### src/rtl/board_writer.sv
// Write side of the 16x16 five-in-a-row board: validates and commits stones, sequences the checker chain,
// and tracks turn/moves/winner. Optional single-level undo is enabled with `define BOARD_WRITER_UNDO_EN.
module board_writer #(
    parameter logic [1:0] FIRST_PLAYER = 2'b01,
    parameter int         MAX_MOVES    = 256
) (
    input  logic         clk,
    input  logic         reset,
    input  logic         place_req,
    input  logic [7:0]   pointer,
    input  logic [1:0]   chess,
    input  logic         clear_req,
`ifdef BOARD_WRITER_UNDO_EN
    input  logic         undo_req,
`endif
    input  logic         chk_success,
    input  logic         chk_fail,
    output logic [511:0] board,
    output logic         chk_reset,
    output logic         chk_active,
    output logic [7:0]   chk_pointer,
    output logic [1:0]   chk_chess,
    output logic         accepted,
    output logic         rejected,
    output logic         done,
    output logic         busy,
    output logic [1:0]   turn,
    output logic         game_over,
    output logic [1:0]   winner
);

    typedef enum logic [2:0] {
        S_IDLE,
        S_CLEAR,
        S_ARM,
        S_CHECK,
        S_OVER
    } state_t;

    localparam logic [8:0] MAX_CNT = 9'(MAX_MOVES);

    state_t       r_state;
    logic [511:0] r_board;
    logic [3:0]   r_row;
    logic [8:0]   r_move_count;
    logic [1:0]   r_turn;
    logic [1:0]   r_winner;
    logic         r_game_over;
    logic         r_busy;
    logic         r_chk_reset;
    logic         r_chk_active;
    logic [7:0]   r_chk_pointer;
    logic [1:0]   r_chk_chess;
    logic         r_accepted;
    logic         r_rejected;
    logic         r_done;
`ifdef BOARD_WRITER_UNDO_EN
    logic [7:0]   r_last_ptr;
    logic         r_undo_valid;
`endif

    logic [1:0]   w_cell;
    logic         w_code_ok;
    logic         w_legal;
    logic [1:0]   w_turn_next;

    // A placement is legal only for a real stone, of the side to move, onto an empty cell.
    assign w_cell      = r_board[{pointer, 1'b0} +: 2];
    assign w_code_ok   = (chess == 2'b01) || (chess == 2'b10);
    assign w_legal     = w_code_ok && (chess == r_turn) && (w_cell == 2'b00);
    assign w_turn_next = (r_turn == 2'b01) ? 2'b10 : 2'b01;

    always_ff @(posedge clk) begin
        if (!reset) begin
            r_state       <= S_IDLE;
            r_board       <= '0;
            r_row         <= '0;
            r_move_count  <= '0;
            r_turn        <= FIRST_PLAYER;
            r_winner      <= 2'b00;
            r_game_over   <= 1'b0;
            r_busy        <= 1'b0;
            r_chk_reset   <= 1'b0;
            r_chk_active  <= 1'b0;
            r_chk_pointer <= '0;
            r_chk_chess   <= 2'b00;
            r_accepted    <= 1'b0;
            r_rejected    <= 1'b0;
            r_done        <= 1'b0;
`ifdef BOARD_WRITER_UNDO_EN
            r_last_ptr    <= '0;
            r_undo_valid  <= 1'b0;
`endif
        end else begin
            r_accepted <= 1'b0;
            r_rejected <= 1'b0;
            r_done     <= 1'b0;

            case (r_state)
                S_IDLE: begin
                    if (clear_req) begin
                        r_row   <= '0;
                        r_busy  <= 1'b1;
                        r_state <= S_CLEAR;
                    end else if (place_req) begin
                        if (w_legal) begin
                            r_board[{pointer, 1'b0} +: 2] <= chess;
                            r_chk_pointer <= pointer;
                            r_chk_chess   <= chess;
                            r_move_count  <= r_move_count + 9'd1;
                            r_accepted    <= 1'b1;
                            r_chk_reset   <= 1'b1;
                            r_chk_active  <= 1'b0;
                            r_busy        <= 1'b1;
                            r_state       <= S_ARM;
`ifdef BOARD_WRITER_UNDO_EN
                            r_last_ptr    <= pointer;
                            r_undo_valid  <= 1'b1;
`endif
                        end else begin
                            r_rejected <= 1'b1;
                        end
`ifdef BOARD_WRITER_UNDO_EN
                    end else if (undo_req) begin
                        if (r_undo_valid && (r_move_count != 9'd0)) begin
                            r_board[{r_last_ptr, 1'b0} +: 2] <= 2'b00;
                            r_move_count <= r_move_count - 9'd1;
                            r_turn       <= w_turn_next;
                            r_undo_valid <= 1'b0;
                            r_accepted   <= 1'b1;
                        end else begin
                            r_rejected <= 1'b1;
                        end
`endif
                    end
                end

                S_ARM: begin
                    r_chk_reset  <= 1'b0;
                    r_chk_active <= 1'b1;
                    r_state      <= S_CHECK;
                end

                // Success outranks fail when both arrive in the same cycle.
                S_CHECK: begin
                    if (chk_success) begin
                        r_winner     <= r_chk_chess;
                        r_chk_active <= 1'b0;
                        r_done       <= 1'b1;
                        r_busy       <= 1'b0;
                        r_game_over  <= 1'b1;
                        r_state      <= S_OVER;
                    end else if (chk_fail) begin
                        r_chk_active <= 1'b0;
                        r_done       <= 1'b1;
                        r_busy       <= 1'b0;
                        if (r_move_count == MAX_CNT) begin
                            r_winner    <= 2'b00;
                            r_game_over <= 1'b1;
                            r_state     <= S_OVER;
                        end else begin
                            r_turn  <= w_turn_next;
                            r_state <= S_IDLE;
                        end
                    end
                end

                // One 32-bit row per cycle; the exit is taken on row 15 so the counter never wraps.
                S_CLEAR: begin
                    r_board[{r_row, 5'b00000} +: 32] <= '0;
                    if (r_row == 4'd15) begin
                        r_turn       <= FIRST_PLAYER;
                        r_move_count <= '0;
                        r_winner     <= 2'b00;
                        r_busy       <= 1'b0;
                        r_state      <= S_IDLE;
                    end else begin
                        r_row <= r_row + 4'd1;
                    end
                end

                S_OVER: begin
                    if (clear_req) begin
                        r_row       <= '0;
                        r_busy      <= 1'b1;
                        r_game_over <= 1'b0;
                        r_state     <= S_CLEAR;
                    end else if (place_req) begin
                        r_rejected <= 1'b1;
`ifdef BOARD_WRITER_UNDO_EN
                    end else if (undo_req) begin
                        r_rejected <= 1'b1;
`endif
                    end
                end

                default: begin
                    r_state <= S_IDLE;
                end
            endcase
        end
    end

    assign board       = r_board;
    assign chk_reset   = r_chk_reset;
    assign chk_active  = r_chk_active;
    assign chk_pointer = r_chk_pointer;
    assign chk_chess   = r_chk_chess;
    assign accepted    = r_accepted;
    assign rejected    = r_rejected;
    assign done        = r_done;
    assign busy        = r_busy;
    assign turn        = r_turn;
    assign game_over   = r_game_over;
    assign winner      = r_winner;

endmodule

### config.mk
export PLATFORM = asap7
export DESIGN_NAME = board_writer
export DESIGN_NICKNAME = d
export VERILOG_FILES = /design/src/rtl/board_writer.sv
export SDC_FILE = /design/constraint.sdc
export NUM_CORES = 2
export LEC_CHECK = 0
export BUFFER_PORTS_ARGS = -buffer_cell BUFx2_ASAP7_75t_R
export CAP_MARGIN = 20
export CORE_MARGIN = 2
export CORE_UTILIZATION = 52
export CORNER = BC
export DETAILED_ROUTE_END_ITERATION = 10
export PLACE_DENSITY = 0.83
export SLEW_MARGIN = 10
export SYNTH_ARGS = -nofsm -noshare
export SYNTH_HDL_FRONTEND = slang
export SYNTH_SLANG_ARGS = --single-unit
### constraint.sdc
# times in ps, capacitances in fF
create_clock -name clk -period 325 [get_ports clk]
set_clock_uncertainty 20 [all_clocks]
set_input_delay 32.5 -clock clk [delete_from_list [all_inputs] [get_ports clk]]
set_output_delay 32.5 -clock clk [all_outputs]
set_load 1 [all_outputs]
### asap7_excerpts/config.mk
# Excerpt of asap7/config.mk
# A value set with ?= is a default, which the design's own settings replace.
export DONT_USE_CELLS          = *x1p*_ASAP7* *xp*_ASAP7*
export DONT_USE_CELLS          += SDF* ICG*
export MIN_ROUTING_LAYER       ?= M2
export MIN_CLK_ROUTING_LAYER   ?= M4
export MAX_ROUTING_LAYER       ?= M7
### asap7_excerpts/tech.lef
# Excerpt of asap7/lef/asap7_tech_1x_201209.lef
LAYER M1
  TYPE ROUTING ;
  DIRECTION VERTICAL ;
  PITCH 0.036 ;
  WIDTH 0.018 ;
END M1
LAYER M2
  TYPE ROUTING ;
  DIRECTION HORIZONTAL ;
  WIDTH 0.018 ;
  PITCH 0.045 0.036 ;
END M2
LAYER M3
  TYPE ROUTING ;
  DIRECTION VERTICAL ;
  PITCH 0.036 ;
  WIDTH 0.018 ;
END M3
LAYER M4
  TYPE ROUTING ;
  DIRECTION HORIZONTAL ;
  PITCH 0.048 ;
  WIDTH 0.024 ;
END M4
LAYER M5
  TYPE ROUTING ;
  DIRECTION VERTICAL ;
  PITCH 0.048 ;
  WIDTH 0.024 ;
END M5
LAYER M6
  TYPE ROUTING ;
  DIRECTION HORIZONTAL ;
  PITCH 0.064 ;
  WIDTH 0.032 ;
END M6
LAYER M7
  TYPE ROUTING ;
  DIRECTION VERTICAL ;
  PITCH 0.064 ;
  WIDTH 0.032 ;
  TYPE ROUTING ;
  DIRECTION VERTICAL ;
END M7
# Excerpt of asap7/lef/asap7sc7p5t_28_R_1x_220121a.lef
SITE asap7sc7p5t
  CLASS CORE ;
  SIZE 0.054 BY 0.270 ;
END asap7sc7p5t
### asap7_excerpts/setRC.tcl
# Excerpt of asap7/setRC.tcl
# kohm/um and fF/um, for estimates until the routed wires are extracted.
set_layer_rc -layer M2 -resistance 4.62311E-02 -capacitance 1.84542E-01
set_layer_rc -layer M3 -resistance 3.63251E-02 -capacitance 1.53955E-01
set_layer_rc -layer M4 -resistance 2.03083E-02 -capacitance 1.89434E-01
set_layer_rc -layer M5 -resistance 1.93005E-02 -capacitance 1.71593E-01
set_layer_rc -layer M6 -resistance 1.18619E-02 -capacitance 1.76146E-01
set_layer_rc -layer M7 -resistance 1.25311E-02 -capacitance 1.47030E-01
set_wire_rc -signal -resistance 3.23151E-02 -capacitance 1.73323E-01
set_wire_rc -clock -resistance 5.13971E-02 -capacitance 1.44549E-01
### asap7_excerpts/cells.lib
/* Parts of the Liberty data used for synthesis and timing (excerpt, values as in the source). It
   holds, for a selection of cell families, the type with the most instances after synthesis. It
   also covers part of the worst setup path after layout. Delay tables are given for some arcs of
   that path. Further tables are examples, with their first few index points only. Units and nominal
   conditions, the same in each file, are given once. Other cells, attributes and tables are
   omitted. */
/* asap7/lib/NLDM/asap7sc7p5t_AO_RVT_FF_nldm_211120.lib.gz */
library (asap7sc7p5t_AO_RVT_FF_nldm_211120) {
  delay_model : table_lookup;
  capacitive_load_unit (1,ff);
  leakage_power_unit : "1pW";
  time_unit : "1ps";
  voltage_unit : "1V";
  nom_temperature : 0;
  nom_voltage : 0.77;
  operating_conditions (PVT_0P77V_0C) {
    process : 1;
    temperature : 0;
    voltage : 0.77;
  }
  lu_table_template (delay_template_7x7_x1) {
    variable_1 : input_net_transition;
    variable_2 : total_output_net_capacitance;
  }
  cell (AO21x2_ASAP7_75t_R) {
    area : 0.10206;
    pin (Y) {
      direction : output;
      function : "(A1 * A2) + (B)";
      timing () {
        related_pin : "A2";
        timing_sense : positive_unate;
        timing_type : combinational;
        cell_fall (delay_template_7x7_x1) {
          index_1 ("5, 10, 20, 40, 80, 160, 320");
          index_2 ("1.44, 2.88, 5.76, 11.52, 23.04, 46.08, 92.16");
          values ( \
            "16.7343, 19.2061, 23.3113, 30.533, 44.1168, 70.8559, 124.174", \
            "18.0613, 20.5338, 24.6547, 31.8668, 45.4693, 72.2183, 125.54", \
            "21.1075, 23.5467, 27.6445, 34.8209, 48.4105, 75.1648, 128.49", \
            "25.8621, 28.4088, 32.6052, 39.9467, 53.5583, 80.3119, 133.636", \
            "32.5199, 35.1963, 39.4532, 46.8562, 60.6122, 87.4001, 140.715", \
            "41.918, 44.8302, 49.3718, 56.8789, 70.5378, 97.3706, 150.884", \
            "55.5977, 58.8653, 63.8751, 71.8558, 85.725, 112.469, 165.646" \
          );
        }
      }
    }
    pin (A1) {
      direction : input;
      capacitance : 0.619635;
    }
    pin (A2) {
      direction : input;
      capacitance : 0.635558;
    }
    pin (B) {
      direction : input;
      capacitance : 0.635811;
    }
  }
}
/* asap7/lib/NLDM/asap7sc7p5t_INVBUF_RVT_FF_nldm_220122.lib.gz */
library (asap7sc7p5t_INVBUF_RVT_FF_nldm_211120) {
  cell (INVx1_ASAP7_75t_R) {
    area : 0.04374;
    leakage_power () {
      value : 32.6162;
    }
    pin (Y) {
      direction : output;
      function : "!A";
    }
    pin (A) {
      direction : input;
      capacitance : 0.683716;
    }
  }
}
/* asap7/lib/NLDM/asap7sc7p5t_SIMPLE_RVT_FF_nldm_211120.lib.gz */
library (asap7sc7p5t_SIMPLE_RVT_FF_nldm_250407) {
  lu_table_template (delay_template_7x7) {
    variable_1 : input_net_transition;
    variable_2 : total_output_net_capacitance;
  }
  power_lut_template (power_template_7x7) {
    variable_1 : input_transition_time;
    variable_2 : total_output_net_capacitance;
  }
  cell (AND2x2_ASAP7_75t_R) {
    area : 0.08748;
    cell_leakage_power : 91.3895;
    leakage_power () {
      value : 91.3895;
    }
    pin (Y) {
      direction : output;
      function : "(A * B)";
      internal_power () {
        related_pin : "B";
        rise_power (power_template_7x7) {
          index_1 ("5, 10");
          index_2 ("1.44, 2.88, 5.76");
          values ( \
            "0.577474, 0.596758, 0.615319", \
            "0.568742, 0.585598, 0.606037" \
          );
        }
      }
    }
    pin (A) {
      direction : input;
      capacitance : 0.565527;
    }
    pin (B) {
      direction : input;
      capacitance : 0.577011;
    }
  }
  cell (NAND2x2_ASAP7_75t_R) {
    area : 0.1458;
    pin (Y) {
      direction : output;
      function : "(!A) + (!B)";
      timing () {
        related_pin : "B";
        timing_sense : negative_unate;
        timing_type : combinational;
        cell_rise (delay_template_7x7) {
          index_1 ("5, 10, 20, 40, 80, 160, 320");
          index_2 ("1.44, 2.88, 5.76, 11.52, 23.04, 46.08, 92.16");
          values ( \
            "6.34255, 8.44249, 12.4331, 20.1678, 35.4578, 65.9191, 126.773", \
            "7.92297, 10.0419, 14.0515, 21.8378, 37.182, 67.673, 128.519", \
            "10.1703, 12.9648, 17.418, 25.23, 40.6147, 71.1516, 132.055", \
            "13.4707, 17.103, 22.9483, 32.1045, 47.5638, 78.1597, 139.102", \
            "18.4065, 23.1983, 30.8732, 42.9056, 61.3501, 92.3147, 153.208", \
            "26.0384, 32.2279, 42.4121, 58.3301, 82.613, 119.963, 181.664", \
            "38.362, 46.5426, 59.8287, 80.7345, 113.105, 162.384, 237.035" \
          );
        }
      }
    }
    pin (A) {
      direction : input;
      capacitance : 2.09909;
    }
    pin (B) {
      direction : input;
      capacitance : 2.22176;
    }
  }
}
/* asap7/lib/NLDM/asap7sc7p5t_SEQ_RVT_FF_nldm_220123.lib */
library (asap7sc7p5t_SEQ_RVT_FF_nldm_220123) {
  power_lut_template (passive_power_template_7x1) {
    variable_1 : input_transition_time;
  }
  cell (DFFHQNx1_ASAP7_75t_R) {
    area : 0.2916;
    leakage_power () {
      value : 150.698;
    }
    pin (QN) {
      direction : output;
      function : "IQN";
    }
    pin (CLK) {
      direction : input;
      capacitance : 0.52201;
      internal_power () {
        when : "(!D * !QN)";
        fall_power (passive_power_template_7x1) {
          index_1 ("5, 10, 20");
          values ( \
            "0.729938, 0.724046, 0.718802" \
          );
        }
      }
    }
    pin (D) {
      direction : input;
      capacitance : 0.62135;
    }
    ff (IQN,IQNN) {
      clocked_on : "CLK";
      next_state : "!D";
    }
  }
}
# Word-level counts from Yosys, hierarchy flattened

Cells that the tools add are included.

Register bits: 549
Output and inout bits: 533
Logic and storage cells: 140

$add $sub $neg: 4
Equality and inequality tests: 24
Shift operators: 5
Muxes and demuxes: 62
Bitwise operators: 4
Reduce and logical (&&, ||, !) cells: 26

Operators by type and width:

| cell                                                         | count |
|---|---|
| two-way mux 512 bit                                          | 3 |
| bitwise mux 512 bit                                          | 2 |
| case mux 512 bit (2 select lines)                            | 1 |
| variable shift 2 x 11 -> 512 bit, first input constant       | 1 |
| variable shift 32 x 11 -> 512 bit, first input constant      | 1 |
| indexed part select 2 x 11 -> 512 bit                        | 1 |
| indexed part select 32 x 11 -> 512 bit, first input constant | 1 |
| indexed part select 512 x 10 -> 2 bit                        | 1 |
| two-way mux 9 bit                                            | 4 |
| two-way mux 3 bit                                            | 8 |
| two-way mux 1 bit                                            | 23 |
| negation 9 -> 11 bit                                         | 2 |
| AND reduction 4 bit                                          | 5 |
| AND reduction 5 bit                                          | 4 |
| two-way mux 2 bit                                            | 9 |
| != test 2 bit, second input constant                         | 9 |
| case mux 9 bit (2 select lines)                              | 1 |
| case mux 3 bit (5 select lines)                              | 1 |
| != test 3 bit, second input constant                         | 4 |
| nonzero test 2 bit                                           | 5 |
| adder 9 x 1 -> 9 bit, second input constant                  | 1 |
| == test 9 bit, second input constant                         | 1 |
| two-way mux 4 bit                                            | 2 |
| case mux 2 bit (2 select lines)                              | 2 |
| 25 further kinds                                             | 33 |

# Longest topological paths before layout

Depth in word-level cells: 8
Mapped depth: 16
Mapped depth without buffers: 11

# Worst setup path before layout

OpenSTA, ideal clock, no wires.

Kind: input to register
From: input pointer[0]
To: register r_board[427] (netlist: board[427])
Library setup time: 15.1 ps
Data arrival time: 335.3 ps
Slack: -45.4 ps
Stages: 16
Buffers on the path: 5
Cells stage by stage: BUFx6f INVx3 BUFx3 BUFx2 OA211x2 OA33x2 AOI22x1 AOI211x1 OAI21x1 AND5x2 AO21x2 BUFx6f AND3x4 BUFx3 AND4x1 OA21x2

Word-level cells in the longest chain between the ends: 7

Ends and longest elaborated chain:

| what                                                                                             | line | source |
|---|---|---|
| start, declared                                                                                  | 10   | `input logic [7:0] pointer,` |
| negation 9 -> 11 bit                                                                             | 107  | `r_board[{pointer, 1'b0} +: 2] <= chess;` |
| indexed part select 2 x 11 -> 512 bit / variable shift 2 x 11 -> 512 bit (equally long branches) | 107  |  |
| bitwise mux 512 bit                                                                              | 107  |  |
| two-way mux 512 bit                                                                              | 106  | `if (w_legal) begin` |
| two-way mux 512 bit                                                                              | 105  | `end else if (place_req) begin` |
| two-way mux 512 bit                                                                              | 101  | `if (clear_req) begin` |
| case mux 512 bit (2 select lines)                                                                | 99   | `case (r_state)` |
| end signal, assigned by index                                                                    | 107  |  |
| end, declared                                                                                    | 43   | `logic [511:0] r_board;` |

Parallel ways exist; a longest one is shown, timed or not. The select of a mux whose other input is x is not followed.
A chain may end at the register's enable or synchronous reset.

# Worst setup path in the final report

From: register r_board[494] (netlist: board[494])
To: register r_board[88] (netlist: board[88])

Word-level cells in the longest chain between the ends: 5

Ends and longest elaborated chain:

| what                                  | line | source |
|---|---|---|
| indexed part select 512 x 10 -> 2 bit | 68   | `assign w_cell = r_board[{pointer, 1'b0} +: 2];` |
| logical NOT 2 bit                     | 70   | `assign w_legal = w_code_ok && (chess == r_turn) && (w_cell == 2'b00);` |
| logical AND 1 bit                     | 70   |  |
| != test 2 bit (no source line)        | --   |  |
| AND reduction 4 bit (no source line)  | --   |  |

Every way passes these cells.

# Use of the excerpt's cells after synthesis

Instances and area:

| cell             | count | area of all instances (µm²) |
|---|---|---|
| INVx1            | 575   | 25.150 |
| DFFHQNx1         | 549   | 160.088 |
| AND2x2           | 355   | 31.055 |
| AO21x2           | 3     | 0.306 |
| NAND2x2          | 1     | 0.146 |
| other types (40) | 2274  | 228.993 |
| all cells        | 3757  | 445.740 |

# Cell delays on the worst setup path of the routed design

Loads are pin plus wire capacitance. Wire resistance can move a delay away from a plain table lookup.

Kind: register to register
Launch clock arrival: 83.4 ps

Arc by arc:

| cell     | pins      | edges        | wire delay to the input (ps) | input transition (ps) | fanout | output load (fF) | cell delay (ps) | arrival at the output (ps) |
|---|---|---|---|---|---|---|---|---|
| DFFHQNx1 | CLK to QN | rise to fall | 0.0                          | 15.1                  | 2      | 1.49             | 38.8            | 122.2 |
| AND2x2   | B to Y    | fall to fall | 0.1                          | 17.6                  | 1      | 0.54             | 16.6            | 139.0 |
| AO32x1   | B2 to Y   | fall to fall | 0.0                          | 5.1                   | 1      | 1.38             | 23.2            | 162.2 |
| OA221x2  | A2 to Y   | fall to fall | 0.2                          | 12.0                  | 1      | 1.76             | 29.1            | 191.5 |
| OR4x1    | D to Y    | fall to fall | 0.3                          | 11.0                  | 1      | 0.73             | 26.4            | 218.2 |
| OA211x2  | B to Y    | fall to fall | 0.1                          | 9.8                   | 1      | 1.79             | 27.7            | 246.0 |
| OA31x2   | A1 to Y   | fall to fall | 0.3                          | 12.2                  | 1      | 1.44             | 18.4            | 264.7 |
| AO32x1   | B1 to Y   | fall to fall | 0.2                          | 9.7                   | 2      | 1.74             | 24.9            | 289.8 |
| AO21x2   | A1 to Y   | fall to fall | 0.2                          | 13.8                  | 4      | 4.41             | 24.6            | 314.6 |
| AO21x2   | A2 to Y   | fall to fall | 0.3                          | 16.0                  | 5      | 7.52             | 28.3            | 343.2 |
| BUFx6f   | A to Y    | fall to fall | 0.5                          | 24.3                  | 8      | 19.56            | 22.9            | 366.6 |
| BUFx6f   | A to Y    | fall to fall | 5.3                          | 27.7                  | 3      | 2.91             | 18.1            | 390.0 |
| BUFx6f   | A to Y    | fall to fall | 0.3                          | 6.7                   | 2      | 2.99             | 12.2            | 402.6 |
| NAND2x2  | B to Y    | fall to rise | 0.3                          | 6.0                   | 2      | 1.31             | 6.4             | 409.3 |
| AO32x1   | A3 to Y   | rise to rise | 0.1                          | 11.0                  | 1      | 0.99             | 18.9            | 428.2 |

Data arrival time: 428.3 ps
Required time: 378.1 ps
Slack: -50.2 ps

==> results.toml <==
[status]
run_status = "finished, violations left"
violations = "negative setup slack"

[synthesis]
total_of_warnings_raised_by_yosys = 1
async_reset_ff_frac = 0
postSynthNetCount = 3773
ff_latch_count_synth = 549
most_used_flip_flop_cell_after_synthesis = "DFFHQNx1"
netlist.area_leader.share = 0.359
sequential_to_total_area_share_from_yosys_stat = 0.359
ys_types = 45
synth.top_cells.by_area = "DFFHQNx1, AND2x2, AO32x1, INVx1, AND3x1"
synthesis.area_um2 = 446
synthesis.area_per_instance_um2 = 0.119
yosysTopAreaCell = "DFFHQNx1"
postSynthCellCount = 3757

[sta]
max_freq_mhz = 2670
rsz0062_at_grt = "true"
report.final.slew_viol_count = 0
hold_viol_final = 0
fin_crit_ps = 375
finalWorstSetupSlack_ps = -50.2
timing_worst_slew_pin_value_ps = 180
fin_crit_sh = 1.15
slew_headroom = 0.438
setup_viol = 538

[floorplanning]
rows = 107
io_pins = 549
die_w_um = 33.3
die_area_mm2 = 0.00111
initial_core_util = 0.528
die_y_um = 33.3
core_area_um2 = 844

[final_layout]
multi_input_combinational_cell_area_um2 = 241
post-route-cell-area_um2 = 564
proportion_of_layout_cells_with_a_drive_suffix_above_1 = 0.460
areaGrowthSynthToFinish_pct = 26.6
insertedDiodeCount = 0
mostFrequentLayoutCell = "BUFx2"
sequential_cell_area_um2 = 160
fill_cells = 4050
stdcell_count = 5059
highest_count_cells_in_the_layout_ignoring_fill_and_taps = "BUFx2, INVx1, DFFHQNx1, BUFx3, AND2x2"
nNetsFinal = 4788

[cts]
cts_buffer_depth = 3
worst_skew_pair_latency_ps = 86
clock_sinks = 549
cts_tree = "done"
cts_root_buf = "BUFx8"
h-tree-depth = 1
clkTransAtPathRegs_ps = 16
tritoncts.num_buffers = 29

[route]
avg_vias_per_cell = 9.36
wire_per_inst_um = 4.02
route.detailed.drc = 0
postRouteWirelength_um = 20300
via_count = 47400
drt_first_iter_violations = 1596
detailedRoute.firstPassIterationCount = 5
drt.antenna.violating_nets = 0

[setup_path]
timing.critical_path.to_type = "flip-flop"
critPathMaxStageDelay_ps = 39
critical_path_peak_fanout = 8
timing.critical_path.slowest_stage_cell = "DFFHQNx1"
cp-start-kind = "flip-flop"
timing.critical_path.cells = "AND2x2 -> AO32x1 -> OA221x2 -> OR4x1 -> OA211x2 -> OA31x2 -> AO32x1 -> AO21x2 -> AO21x2 -> BUFx6f -> BUFx6f -> BUFx6f -> NAND2x2 -> AO32x1"
arrival_ps = 428
criticalPathCategory = "reg2reg"
r2r_setup_slack_ps = -50
timing.critical_path.required_ps = 378

[pwr]
ir_drop_uv = 7110
pwr_density_cell_mw_per_mm2 = 9510
static-leakage-power_nw = 422

[global_routing]
globalRoute.totalOverflow = 0
number_of_global_route_vias_before_repair = 39500
grt_start_max_net_pins = 105
grt_pass1_wl_um = 27100
global_route_usage_over_all_layers = 0.205

[place]
dpl-instance-area_um2 = 535
minimum_setup_slack_after_placement_ps = -101
post-dp-hpwl_um = 15200
port-buffer-count = 548
gpl.final_weighted_congestion = 0.701
placed_cells_incl_taps = 4893

[hold_path]
worst_hold_path_type = "in2reg"

[job]
cap_violations = 0
[critical path, delay by kind of cell, from the launching register on]
kind / cells / cell delay (ps)
DFF: 1 / 39
AOI/OAI and AO/OA: 8 / 195
buffers and inverters: 3 / 53
and+or+nand+nor: 3 / 49
[final timing paths]
check	to	start	cells after the start
setup / recovery	board[88]	board[494]	14
hold / removal	rejected	place_req	7
setup reg to reg	board[88]	board[494]	14
hold reg to reg	chk_reset	chk_reset	1
[layout make-up]
cell class,count,share of cell area
Clock buffer,45,0.0189
Clock inverter,5,0.000879
Inverter,576,0.0448
Multi-Input combinational cell,2309,0.427
Sequential cell,549,0.284
Tap cell,268,0.0139
Timing Repair Buffer,1307,0.211
[through the flow]
step / hold slack [ps] / util / TNS (ps) / total power [mW]
floorplan: 13.4 / - / -10528 / 3.21
global placement: 20.9 / 0.634 / -44669 / 3.42
detailed placement: 20.9 / 0.634 / -45205 / 3.43
CTS: 0.898 / 0.663 / -14954 / 5.26
global route: 5.54 / 0.669 / -21318 / 5.38
finish: 4.26 / 0.669 / -20136 / 5.37
[layer usage]
| layer | wire length [µm] | GRT usage | up-vias | share of wire |
|---|---|---|---|---|
| M1 | - | - | 15300 | - |
| M2 | 4670 | 0.387 | 23500 | 0.23 |
| M3 | 8560 | 0.375 | 6932 | 0.42 |
| M4 | 5130 | 0.152 | 1482 | 0.25 |
| M5 | 1780 | 0.101 | 134 | 0.088 |
| M6 | 152 | 0.00461 | 6 | 0.0075 |
| M7 | 21 | 0.00165 | - | 0.0010 |
[synthesized netlist by cell type, types with 28 or more instances]
master,n
DFFHQNx1,549
AO22x1,34
AND2x2,355
NOR2x1,61
AO21x1,259
OR4x1,28
AND3x1,286
OA21x2,180
BUFx2,276
BUFx3,40
AND5x1,47
NAND2x1,177
AND4x1,167
AO32x1,229
AO33x2,34
OA211x2,161
AOI21x1,60
OR3x1,50
INVx1,575
AOI211x1,30
[flip-flops by register name, summed over array words and instances (netlist names)]
register,flops
turn,2
done,1
rejected,1
chk_reset,1
winner,2
chk_active,1
r_row,4
game_over,1
accepted,1
chk_pointer,8
r_state,3
r_move_count,9
board,512
chk_chess,2
busy,1
[cells by family (layout without fill, tap and decap cells)]
family | count (synthesis) | in the layout | synth area share
XOR/XNOR | 8 | 8 | 0.00288
buffers and inverters | 911 | 1933 | 0.116
AND/OR/NAND/NOR | 1213 | 1225 | 0.251
flip-flops | 549 | 549 | 0.359
AO/OA/AOI/OAI | 1076 | 1076 | 0.272
[power breakdown]
| group | internal (mW) | total [mW] | leakage (nW) | switching [mW] |
|---|---|---|---|---|
| Sequential | 2.55 | 2.56 | 90.6 | 0.00601 |
| Combinational | 0.391 | 0.941 | 320 | 0.549 |
| Clock | 0.918 | 1.87 | 10.7 | 0.954 |
[what timing repair did]
action                                  4_1_cts  5_1_grt
pin swaps                                   100       72
resized for setup                           116       70
setup buffers                                32       16
cloned                                       27        8
hold buffers                                 38        0
endpoints found under the hold margin        88        0
endpoints found under the setup margin      535      538
No activity file was read; power rests on OpenSTA's default activity.
